===== config.mk =====
export PLATFORM = asap7
export DESIGN_NAME = uart_rx_core_flat
export DESIGN_NICKNAME = d
export VERILOG_FILES = /design/src/rtl/uart_pkg.sv /design/src/rtl/uart_rx_core_if.sv /design/src/rtl/uart_sync_edge.sv /design/src/rtl/uart_rx_core.sv /design/src/flat_wrapper.sv
export SDC_FILE = /design/constraint.sdc
export NUM_CORES = 1
export LEC_CHECK = 0
export BUFFER_PORTS_ARGS = -buffer_cell BUFx2_ASAP7_75t_R
export CAP_MARGIN = 20
export CORE_ASPECT_RATIO = 0.9
export CORE_MARGIN = 1
export CORE_UTILIZATION = 54
export CORNER = TC
export DETAILED_ROUTE_END_ITERATION = 12
export GPL_TIMING_DRIVEN = 1
export PLACE_DENSITY = 0.79
export SYNTH_ARGS = -nofsm -noshare
export SYNTH_HDL_FRONTEND = slang
export SYNTH_SLANG_ARGS = --single-unit

===== constraint.sdc =====
# times in ps, capacitances in fF
create_clock -name clk -period 280 [get_ports clk]
set_clock_uncertainty 20 [all_clocks]
set_input_delay 28 -clock clk [delete_from_list [all_inputs] [get_ports clk]]
set_output_delay 28 -clock clk [all_outputs]
set_load 5 [all_outputs]

===== src/rtl/uart_pkg.sv =====
// Shared types and helpers for the 8N1 UART receiver.
// Imported by the receiver top module and its testbench.
package uart_pkg;

  localparam int DATA_BITS = 8;

  typedef enum logic [2:0] {
    IDLE,
    START,
    DATA,
    STOP,
    DONE
  } state_t;

  function automatic int clks_per_bit(
    input int clk_freq,
    input int baud
  );
    return clk_freq / baud;
  endfunction

endpackage


===== src/rtl/uart_rx_core_if.sv =====
// Serial-side and byte-side signals of the UART receiver.
// The slave modport belongs to the receiver, master to its user.
interface uart_rx_core_if;
  import uart_pkg::*;

  logic                 rx_in;
  logic                 rx_enable_signal;
  logic                 rx_done_signal;
  logic [DATA_BITS-1:0] rx_data;

  modport slave (
    input  rx_in,
    input  rx_enable_signal,
    output rx_done_signal,
    output rx_data
  );

  modport master (
    output rx_in,
    output rx_enable_signal,
    input  rx_done_signal,
    input  rx_data
  );

endinterface


===== src/rtl/uart_sync_edge.sv =====
// Two-flop synchroniser for the serial line plus a falling-edge
// detector on the synchronised value. All flops reset to idle-high.
module uart_sync_edge (
  input  logic clk,
  input  logic rst,
  input  logic d_i,
  output logic sync_o,
  output logic fall_o
);

  logic [2:0] sh_q;
  logic [2:0] sh_d;

  always_comb begin
    sh_d = {sh_q[1:0], d_i};
  end

  always_ff @(posedge clk) begin
    if (!rst) begin
      sh_q <= 3'b111;
    end else begin
      sh_q <= sh_d;
    end
  end

  // sh_q[1] is the synchronised line, sh_q[2] its previous value
  assign sync_o = sh_q[1];
  assign fall_o = sh_q[2] & ~sh_q[1];

endmodule


===== src/rtl/uart_rx_core.sv =====
// 8N1 UART receiver: centre-sampling FSM, baud counter and shift
// register; emits each good byte with a one-cycle done strobe.
module uart_rx_core
  import uart_pkg::*;
#(
  parameter int CLK_FREQ  = 200_000_000,
  parameter int BAUD_RATE = 1_000_000
) (
  input  logic           clk,
  input  logic           rst,
  uart_rx_core_if.slave  bus
);

  localparam int CPB = clks_per_bit(CLK_FREQ, BAUD_RATE);
  localparam int CW  = $clog2(CPB);
  localparam int IW  = $clog2(DATA_BITS);

  localparam logic [CW-1:0] CNT_LAST = CW'(CPB - 1);
  localparam logic [CW-1:0] CNT_HALF = CW'(CPB / 2 - 1);
  localparam logic [IW-1:0] IDX_LAST = IW'(DATA_BITS - 1);

  logic line;
  logic fall;

  state_t               state_q, state_d;
  logic [CW-1:0]        cnt_q, cnt_d;
  logic [IW-1:0]        idx_q, idx_d;
  logic [DATA_BITS-1:0] shreg_q, shreg_d;
  logic [DATA_BITS-1:0] data_q, data_d;

  uart_sync_edge u_sync (
    .clk    (clk),
    .rst    (rst),
    .d_i    (bus.rx_in),
    .sync_o (line),
    .fall_o (fall)
  );

  always_comb begin
    state_d = state_q;
    cnt_d   = cnt_q;
    idx_d   = idx_q;
    shreg_d = shreg_q;
    data_d  = data_q;

    if (state_q != IDLE && !bus.rx_enable_signal) begin
      state_d = IDLE;
      cnt_d   = '0;
    end else begin
      unique case (state_q)
        IDLE: begin
          cnt_d = '0;
          if (bus.rx_enable_signal && fall) begin
            state_d = START;
          end
        end
        START: begin
          if (cnt_q == CNT_HALF) begin
            cnt_d = '0;
            idx_d = '0;
            // high at mid start bit means a glitch
            state_d = line ? IDLE : DATA;
          end else begin
            cnt_d = cnt_q + 1'b1;
          end
        end
        DATA: begin
          if (cnt_q == CNT_LAST) begin
            cnt_d          = '0;
            shreg_d[idx_q] = line;
            if (idx_q == IDX_LAST) begin
              state_d = STOP;
            end else begin
              idx_d = idx_q + 1'b1;
            end
          end else begin
            cnt_d = cnt_q + 1'b1;
          end
        end
        STOP: begin
          if (cnt_q == CNT_LAST) begin
            cnt_d = '0;
            if (line) begin
              data_d  = shreg_q;
              state_d = DONE;
            end else begin
              state_d = IDLE;
            end
          end else begin
            cnt_d = cnt_q + 1'b1;
          end
        end
        DONE: begin
          state_d = IDLE;
        end
        default: begin
          state_d = IDLE;
          cnt_d   = '0;
        end
      endcase
    end
  end

  always_ff @(posedge clk) begin
    if (!rst) begin
      state_q <= IDLE;
      cnt_q   <= '0;
      idx_q   <= '0;
      shreg_q <= '0;
      data_q  <= '0;
    end else begin
      state_q <= state_d;
      cnt_q   <= cnt_d;
      idx_q   <= idx_d;
      shreg_q <= shreg_d;
      data_q  <= data_d;
    end
  end

  assign bus.rx_done_signal = (state_q == DONE);
  assign bus.rx_data        = data_q;

endmodule


===== src/flat_wrapper.sv =====
// flat-port wrapper written by rule: the top's interface ports become plain ports
module uart_rx_core_flat import uart_pkg::*;
#(
  parameter int CLK_FREQ  = 200_000_000,
  parameter int BAUD_RATE = 1_000_000
)
  (clk, rst, bus_rx_in, bus_rx_enable_signal, bus_rx_done_signal, bus_rx_data);
  uart_rx_core_if bus_i ();
  input  logic clk;
  input  logic rst;
  input wire logic [$bits(bus_i.rx_in)-1:0] bus_rx_in;
  input wire logic [$bits(bus_i.rx_enable_signal)-1:0] bus_rx_enable_signal;
  output wire logic [$bits(bus_i.rx_done_signal)-1:0] bus_rx_done_signal;
  output wire logic [$bits(bus_i.rx_data)-1:0] bus_rx_data;
  assign bus_i.rx_in = bus_rx_in;
  assign bus_i.rx_enable_signal = bus_rx_enable_signal;
  assign bus_rx_done_signal = bus_i.rx_done_signal;
  assign bus_rx_data = bus_i.rx_data;
  uart_rx_core #(.CLK_FREQ(CLK_FREQ), .BAUD_RATE(BAUD_RATE)) u_core (.clk(clk), .rst(rst), .bus(bus_i));
endmodule

==> out/qor.csv, run 1 <==
stage,metric,value,unit
outcome,status,"complete, but fails checks",
outcome,violations,setup timing,
hold_path,min_path_type,input port to flop,
cells_and_area,mostFrequentLayoutCells,"DFFHQNx1, INVx1, BUFx3, BUFx2, NAND2x1",
pwr,powerDensity,13300,nW/um^2
cells_and_area,final_common_cell,DFFHQNx1,
timing,max_freq,3.45,GHz
clock_tree,htreeDepth,2,
floorplan,die-width,9.20,um
setup_path,reg2reg_slack,-10,ps
setup_path,cp-end-kind,flop,
routing,vias,1919,
job,maxCapViolCount,0,
clock_tree,cts.sinks,33,
routing,first_iter_violations,52,
cells_and_area,fin_cells,297,
floorplan,ios,13,
global_routing,grt_start_max_net_pins,26,
timing,setup_viol,19,
global_routing,gr-total-overflow,0,
placed_design,dp_cells,274,
floorplan,rows,23,
timing,finalHoldWorstSlack,9.06,ps
clock_tree,cts_buffers,5,
routing,ant_nets,0,
hold_path,hold_depth,4,
routing,drtPass1Iterations,4,
synthesis,synth_compound_area_frac,0.200,
synthesis,ys_types,27,
placed_design,dp_hpwl,334,um
setup_path,worstPathRequired,302,ps
synthesis,synthXorXnorAreaFrac,0.0127,
placed_design,gp_congestion,0.505,
synthesis,synth-adder-area-share,0,
synthesis,synth-simple-area-share,0.304,
cells_and_area,seqCellArea,9.62,um^2
routing,vias_per_cell,6.46,
timing,fin_ws,-9.59,ps
timing,hold_viol,0,
floorplan,start_util,0.569,
timing,min_period,290,ps
synthesis,ys_ff_latch,33,
cells_and_area,final_util,0.696,
synthesis,synth_comb_area_leader,simple AND/OR/NAND/NOR gates,
setup_path,r2r-end,u_core.shreg_q[3],
hold_path,min_from,bus_rx_enable_signal,
floorplan,coreArea,44.3,um^2
clock_tree,cts_tree,done,
timing,finalCritPeriodShare,1.03,
pwr,ir_drop,6.16,mV
setup_path,startpoint_type,flop,
setup_path,r2r_start,u_core.cnt_q[4],
synthesis,ys_warn_count,1,
cells_and_area,fillers,242,
setup_path,reg2reg_depth,6,
pwr,p_total,409,uW
timing,worst_slew_pin_slew,64.5,ps
timing,slew_violations,0,
cells_and_area,fin_nets,254,
floorplan,dieArea,78.0,um^2
synthesis,synthesis.nets,205,
setup_path,crit_arrival,311,ps
floorplan,die_h,8.48,um
cells_and_area,syn_to_final_growth,22.2,%
clock_tree,cts_max_path_buffers,2,
hold_path,holdPathEnd,u_core.state_q[0],
timing,slew_headroom,0.798,
routing,remaining_drc_errors,0,
synthesis,syn_area_per_cell,0.125,um^2
cells_and_area,multiInputGateArea,13.4,um^2
cells_and_area,antenna_cells,0,
setup_path,crit_type,flop to flop,
global_routing,grt_pass1_wl,780,um
timing,grt_setup_unrepaired,yes,
clock_tree,clk_pin_slew_worst_paths,34,ps
clock_tree,worstSkewPairLatency,53,ps
synthesis,netlist_instances,201,
global_routing,first_global_vias,1842,
placed_design,port-buffer-count,12,
pwr,p_leak,0.0327,uW
clock_tree,cts_root_buf,BUFx2,
synthesis,synth_seq_area_share,0.382,
cells_and_area,layout-drive-gt1-share,0.450,
routing,wl_per_cell,1.57,um
synthesis,synth.cell_area,25.2,um^2
global_routing,grt_use_total,0.0772,
routing,routed_wl,466,um
setup_path,crit_fanout,10,
per-stage QoR:
stage | setup TNS [ps] | area (um^2) | setup slack (ps)
2_1_floorplan | -90.3 | 25.3 | -14.3
3_3_place_gp | -135 | 28.6 | -14.8
3_5_place_dp | -210 | 28.6 | -20.8
4_1_cts | -46.8 | 30.5 | -10.1
5_1_grt | -210 | 30.8 | -15.1
6_report | -85.9 | 30.8 | -9.59
cell usage after synthesis:
master | number | area share
AND2x2 | 11 | 0.038
AND3x1 | 9 | 0.031
AND3x2 | 8 | 0.032
AND4x1 | 2 | 0.0081
AND5x1 | 3 | 0.014
AO21x1 | 7 | 0.024
AO32x1 | 1 | 0.0046
AO33x2 | 1 | 0.0058
BUFx12f | 1 | 0.010
BUFx2 | 2 | 0.0058
BUFx3 | 2 | 0.0069
BUFx6f | 4 | 0.023
DFFHQNx1 | 33 | 0.38
INVx1 | 30 | 0.052
INVx2 | 1 | 0.0023
NAND2x1 | 20 | 0.069
NOR2x1 | 3 | 0.010
OA211x2 | 11 | 0.051
OA21x2 | 8 | 0.032
OA31x2 | 2 | 0.017
OAI21x1 | 14 | 0.065
OR2x2 | 1 | 0.0035
OR3x1 | 12 | 0.042
OR4x1 | 8 | 0.032
OR4x2 | 2 | 0.0093
OR5x1 | 3 | 0.014
XNOR2x2 | 2 | 0.013
per-layer routing:
layer  routed length [um]  GRT usage  up-vias  part of all wire
M1                      -          -      793                 -
M2                    174      0.166     1021              0.37
M3                    242      0.164       86              0.52
M4                     37     0.0221       19             0.079
M5                     11     0.0212        0             0.024
M6                      0          0        0                 0
M7                      0          0        -                 0
worst max path at each step:
stage / startpoint / to / cells after the start
3_5_place_dp: u_core.cnt_q[3] / u_core.shreg_q[2] / 6
4_1_cts: u_core.cnt_q[4] / u_core.shreg_q[1] / 6
6_report: u_core.cnt_q[4] / u_core.shreg_q[3] / 6
2_1_floorplan: u_core.cnt_q[4] / u_core.bus.rx_data[6] / 8
5_1_grt: u_core.cnt_q[4] / u_core.shreg_q[3] / 6
3_3_place_gp: u_core.cnt_q[3] / u_core.shreg_q[2] / 6
sequential cells by signal, summed over array words and instances (netlist names):
signal	flops
u_core.bus.rx_data	8
u_core.cnt_q	8
u_core.shreg_q	8
u_core.idx_q	3
u_core.state_q	3
u_core.u_sync.sh_q	3
worst max-delay path, stage by stage (launching register included):
cell	delay, ps
DFFHQNx1	64
INVx2	11
OR4x1	40
BUFx6f	24
OR5x2	70
OAI21x1	19
AND3x2	29
where the power goes:
part           total (uW)  internal, uW  switching (uW)
Clock                86.8          36.0            50.8
Sequential            157           150            6.97
Combinational         165          89.5            75.8
Total                 409           275             134
kinds of logic after synthesis:
family                 count (synthesis)
buffers and inverters                 40
AND/OR/NAND/NOR                       82
XOR/XNOR                               2
AO/OA/AOI/OAI                         44
flip-flops                            33
layout make-up:
class	instances	share of cell area
clock buffers	6	0.0185
clock inverters	2	0.00473
inverters	31	0.0450
multi-input cells	128	0.434
flip-flops and latches	33	0.312
well taps	46	0.0436
repair buffers	51	0.142
what timing repair did:
| action | 4_1_cts | 5_1_grt |
|---|---|---|
| pin swaps | 7 | 4 |
| gates cloned | 0 | 1 |
| setup endpoints to repair | 18 | 26 |
| setup buffers | 7 | 1 |
| gates resized for setup | 4 | 3 |
| hold buffers | 6 | 0 |
| endpoints found under the hold margin | 4 | 0 |
Power figures use the tool's default switching activity.
==> run 2, diff against run 1 <==
--- a/config.mk
+++ b/config.mk
@@ -9,11 +9,11 @@
 export CAP_MARGIN = 20
 export CORE_ASPECT_RATIO = 0.9
 export CORE_MARGIN = 1
-export CORE_UTILIZATION = 54
+export CORE_UTILIZATION = 55
 export CORNER = TC
 export DETAILED_ROUTE_END_ITERATION = 12
 export GPL_TIMING_DRIVEN = 1
-export PLACE_DENSITY = 0.79
+export PLACE_DENSITY = 0.77
 export SYNTH_ARGS = -nofsm -noshare
 export SYNTH_HDL_FRONTEND = slang
 export SYNTH_SLANG_ARGS = --single-unit
==> constraint.sdc (replaced) <==
# times in ps, capacitances in fF
create_clock -name clk -period 345 [get_ports clk]
set_clock_uncertainty 20 [all_clocks]
set_input_delay 34.5 -clock clk [delete_from_list [all_inputs] [get_ports clk]]
set_output_delay 34.5 -clock clk [all_outputs]
set_load 5 [all_outputs]
==> run 2 against run 1 <==
The run now ends clean. Maximum frequency shrank 11%. Clock-buffer cell count grew 2. Hold slack gained 0.68 ps. Wire length shrank 12%. Non-clock buffer count shrank 33. Sequential power shrank 19%. Cell count shrank 11%. Register-to-register slack gained 30 ps. Sequential share of layout area grew 3.7 points. Design area shrank 11%. Worst setup slack gained 30 ps. Largest cell class unchanged.
==> out/qor.csv, run 2 (same netlist as run 1, synthesis figures left out) <==
stage,metric,value,unit
setup_path,r2r_start,u_core.cnt_q[4],
routing,vias,1780,
hold_path,min_path_type,input port to flop,
placed_design,port-buffer-count,12,
pwr,powerDensity,11200,nW/um^2
timing,fin_setup_tns,0,ps
global_routing,gr-total-overflow,0,
clock_tree,cts_buffers,5,
routing,first_iter_violations,43,
outcome,status,"finished, final reports clean",
floorplan,start_util,0.574,
hold_path,holdPathEnd,u_core.u_sync.sh_q[0],
job,maxCapViolCount,0,
setup_path,reg2reg_slack,20,ps
placed_design,placed_area,26.4,um^2
cells_and_area,antenna_cells,0,
floorplan,rows,23,
timing,max_freq,3.08,GHz
global_routing,grt_start_max_net_pins,27,
pwr,ir_drop,4.38,mV
setup_path,critPathBufInv,1,
floorplan,die-width,9.13,um
cells_and_area,stdcell_area,27.6,um^2
clock_tree,cts_tree,done,
global_routing,grt_use_total,0.0688,
cells_and_area,syn_to_final_growth,9.38,%
cells_and_area,layout-drive-gt1-share,0.335,
routing,wl_per_cell,1.55,um
routing,routed_wl,409,um
timing,min_period,325,ps
timing,grt_setup_unrepaired,no,
clock_tree,clk_pin_slew_worst_paths,33,ps
setup_path,cp_slowest_cell,OR5x1,
setup_path,crit_arrival,343,ps
global_routing,first_global_vias,1622,
hold_path,hold_depth,5,
timing,hold_viol,0,
floorplan,dieArea,76.9,um^2
timing,slew_violations,0,
setup_path,startpoint_type,flop,
routing,ant_nets,0,
setup_path,slowest_delay,83,ps
placed_design,dp_hpwl,301,um
pwr,p_leak,0.0258,uW
cells_and_area,mostFrequentLayoutCells,"DFFHQNx1, INVx1, BUFx2, NAND2x1, OAI21x1",
setup_path,cp-end-kind,flop,
floorplan,ios,13,
timing,finalCritPeriodShare,0.942,
clock_tree,cts.sinks,33,
placed_design,gp_congestion,0.502,
timing,setup_viol,0,
clock_tree,cts_max_path_buffers,2,
clock_tree,htreeDepth,2,
setup_path,crit_type,flop to flop,
routing,drtPass1Iterations,3,
setup_path,reg2reg_depth,5,
cells_and_area,final_util,0.627,
floorplan,die_h,8.42,um
routing,remaining_drc_errors,0,
timing,slew_headroom,0.720,
setup_path,crit_fanout,10,
setup_path,critPathTopFamily,simple AND/OR/NAND/NOR gates,
clock_tree,worstSkewPairLatency,52,ps
cells_and_area,final_common_cell,DFFHQNx1,
setup_path,worstPathRequired,363,ps
global_routing,grt_pass1_wl,685,um
floorplan,coreArea,43.9,um^2
setup_path,r2r-end,u_core.shreg_q[2],
hold_path,min_from,bus_rx_in,
timing,worst_slew_pin_slew,89.7,ps
cells_and_area,fin_nets,221,
setup_path,path_cells,INVx2 -> OR4x1 -> OR5x1 -> OAI21x1 -> AND3x2,
routing,vias_per_cell,6.74,
clock_tree,cts_root_buf,BUFx2,
pwr,p_total,308,uW
run 2: cell count changes in the layout (fill, tap and decap cells not counted), moves of 2 or more:
cell / change
BUFx2: -2
BUFx3: -27
BUFx6f: -3
INVx3: -2
NOR2x1: +2
NOR2x2: -2
OR5x1: +2
OR5x2: -2
run 2: final cells by class:
type | instances | area (um^2)
fillers | 240 | 16.4
multi-input cells | 128 | 13.0
flip-flops and latches | 33 | 9.62
inverters | 31 | 1.37
repair buffers | 18 | 1.34
well taps | 46 | 1.34
clock buffers | 8 | 0.846
run 2: worst register-to-register path, stage delays in order (launching register included):
cell      delay, ps
DFFHQNx1         72
INVx2            14
OR4x1            67
OR5x1            83
OAI21x1          25
AND3x2           30
run 2: power breakdown:
group | switching (uW) | total, uW | internal (uW)
clock network | 38.0 | 79.7 | 41.7
registers | 5.89 | 127 | 122
logic | 53.0 | 101 | 47.7
run 2: per-layer routing:
layer  up-vias  track usage  wire [um]
M7           -            0          0
M6           0            0          0
M5           0       0.0225         12
M4          16       0.0254         38
M3         100        0.141        201
M2         937        0.145        157
M1         727            -          -
run 2: repair_timing:
action	in CTS	in global routing
resized for setup	0	0
setup endpoints to repair	0	0
setup buffers	0	0
hold endpoints to repair	3	0
hold buffers	4	0
run 2: stage by stage:
stage	hold slack, ps	cells	setup WS, ps
2_1_floorplan	15.8	201	49.1
3_3_place_gp	30.0	252	29.9
3_5_place_dp	29.0	252	25.3
4_1_cts	8.05	264	23.1
5_1_grt	7.81	264	11.8
6_report	9.74	264	20.1
run 2: how the worst max path moves through the flow:
stage | slack (ps) | cells past startpoint | to | startpoint
2_1_floorplan | 49 | 8 | u_core.bus.rx_data[6] | u_core.cnt_q[4]
3_3_place_gp | 30 | 5 | u_core.shreg_q[2] | u_core.cnt_q[4]
3_5_place_dp | 25 | 5 | u_core.shreg_q[2] | u_core.cnt_q[4]
4_1_cts | 23 | 5 | u_core.shreg_q[2] | u_core.cnt_q[4]
5_1_grt | 12 | 5 | u_core.shreg_q[2] | u_core.cnt_q[4]
6_report | 20 | 5 | u_core.shreg_q[2] | u_core.cnt_q[4]
==> run 3, diff against run 2 <==
--- a/config.mk
+++ b/config.mk
@@ -5,15 +5,16 @@
 export SDC_FILE = /design/constraint.sdc
 export NUM_CORES = 1
 export LEC_CHECK = 0
-export BUFFER_PORTS_ARGS = -buffer_cell BUFx2_ASAP7_75t_R
 export CAP_MARGIN = 20
 export CORE_ASPECT_RATIO = 0.9
 export CORE_MARGIN = 1
-export CORE_UTILIZATION = 55
+export CORE_UTILIZATION = 45
 export CORNER = TC
 export DETAILED_ROUTE_END_ITERATION = 12
+export DONT_BUFFER_PORTS = 1
 export GPL_TIMING_DRIVEN = 1
-export PLACE_DENSITY = 0.77
+export PLACE_DENSITY = 0.64
+export SETUP_SLACK_MARGIN = 15.0
 export SYNTH_ARGS = -nofsm -noshare
 export SYNTH_HDL_FRONTEND = slang
 export SYNTH_SLANG_ARGS = --single-unit
==> run 3 against run 2 <==
Total power decreased by 6.0%. Wire length unchanged. Critical endpoint unchanged. Combinational power hardly changed. Global-route usage is 0.77 points lower. Largest power group unchanged. Flip-flop and latch count did not move. Cell count down 1.9%. Clock power fell by 22%. Design area decreased by 2.7%. Die area up 17%. First-iteration DRC count increased by 42%. Sequential share of layout area is 0.97 points higher.
==> out/qor.csv, run 3 (same netlist as run 1, synthesis figures left out) <==
stage,metric,value,unit
outcome,status,"finished, final reports clean",
cells_and_area,mostFrequentLayoutCells,"DFFHQNx1, INVx1, NAND2x1, OAI21x1",
timing,hold_viol,0,
clock_tree,cts_resized,0,
timing,finalHoldWorstSlack,1.21,ps
placed_design,dp_hpwl,306,um
routing,first_iter_violations,61,
timing,worst_slew_pin_slew,94.2,ps
clock_tree,cts.sinks,33,
setup_path,reg2reg_depth,5,
timing,finalCritPeriodShare,0.907,
setup_path,crit_arrival,332,ps
clock_tree,clk_pin_slew_worst_paths,31,ps
pwr,p_leak,0.0244,uW
floorplan,dieArea,90.0,um^2
placed_design,place_ws,34.8,ps
floorplan,rows,25,
setup_path,cp-end-kind,flop,
pwr,ir_drop,2.63,mV
cells_and_area,antenna_cells,0,
routing,vias,1729,
cells_and_area,layout-drive-gt1-share,0.306,
routing,drtPass1Iterations,4,
global_routing,grt_start_max_net_pins,27,
global_routing,grt_use_total,0.0610,
routing,wl_per_cell,1.58,um
global_routing,gr-total-overflow,0,
floorplan,ios,13,
timing,min_period,313,ps
clock_tree,worstSkewPairLatency,51,ps
timing,grt_setup_unrepaired,no,
placed_design,port-buffer-count,0,
floorplan,coreArea,52.9,um^2
cells_and_area,fin_nets,212,
cells_and_area,fin_cells,259,
timing,slew_violations,0,
timing,fin_setup_tns,0,ps
floorplan,die-width,9.89,um
pwr,powerDensity,10800,nW/um^2
clock_tree,cts_root_buf,BUFx2,
global_routing,grt_pass1_wl,707,um
floorplan,die_h,9.10,um
setup_path,worstPathRequired,364,ps
clock_tree,cts_buffers,5,
routing,vias_per_cell,6.68,
timing,max_freq,3.20,GHz
clock_tree,cts_tree,done,
timing,fin_ws,32.1,ps
placed_design,gp_congestion,0.520,
hold_path,min_path_type,input port to flop,
setup_path,crit_fanout,8,
setup_path,crit_type,flop to flop,
hold_path,hold_depth,2,
routing,remaining_drc_errors,0,
setup_path,startpoint_type,flop,
placed_design,dp_cells,245,
clock_tree,cts_max_path_buffers,2,
routing,ant_nets,0,
placed_design,placed_area,25.7,um^2
floorplan,start_util,0.477,
clock_tree,htreeDepth,2,
timing,setup_viol,0,
cells_and_area,final_common_cell,DFFHQNx1,
cells_and_area,syn_to_final_growth,6.42,%
clock_tree,postCtsSetupRepairBufs,0,
cells_and_area,stdcell_area,26.8,um^2
routing,routed_wl,409,um
timing,slew_headroom,0.706,
global_routing,first_global_vias,1657,
job,maxCapViolCount,0,
==> run 3: changes by cell type in the layout (fill, tap and decap cells not counted), sizes merged <==
cell / delta
INV: +1
BUF: -10
==> run 3: per-layer routing <==
metal  routed length [um]  GRT usage
M7                      0          0
M6                      0          0
M5                     10     0.0182
M4                     32     0.0206
M3                    187      0.115
M2                    178      0.142
==> run 3: what timing repair did <==
item / 4_1_cts / 5_1_grt
hold buffers: 6 / 0
endpoints found under the hold margin: 26 / 0
setup endpoints to repair: 0 / 0
==> run 3: cell type report <==
class	instances	area, um^2
Clock buffer	7	0.554
Clock inverter	1	0.0729
Fill cell	271	26.0
Inverter	31	1.37
Multi-Input combinational cell	128	13.0
Sequential cell	33	9.62
Tap cell	50	1.46
Timing Repair Buffer	9	0.700
==> run 3: power breakdown <==
| group | total [uW] | switching (uW) | internal, uW | leakage [uW] |
|---|---|---|---|---|
| logic | 99.6 | 52.0 | 47.5 | 0.0165 |
| registers | 128 | 5.92 | 122 | 0.00723 |
| clock network | 62.5 | 38.5 | 24.0 | 0.000622 |
==> run 3: worst max-delay path, cell delays in order (launching register included) <==
cell and delay, ps:
DFFHQNx1 72, INVx1 13, OR4x1 59, OR5x1 81, OAI21x1 23, AND3x2 30
==> run 3: worst paths after layout <==
kind         slack (ps)                    end             startpoint
max reg2reg          32      u_core.shreg_q[2]        u_core.cnt_q[5]
min reg2reg          25  u_core.u_sync.sh_q[1]  u_core.u_sync.sh_q[0]
max                  32      u_core.shreg_q[2]        u_core.cnt_q[5]
min                   1  u_core.u_sync.sh_q[2]                    rst
==> run 3: stage by stage <==
stage,util,total power (uW)
CTS,0.507,290
floorplan,-,220
detailed placement,0.487,229
global placement,0.487,228
global route,0.507,298
finish,0.507,290
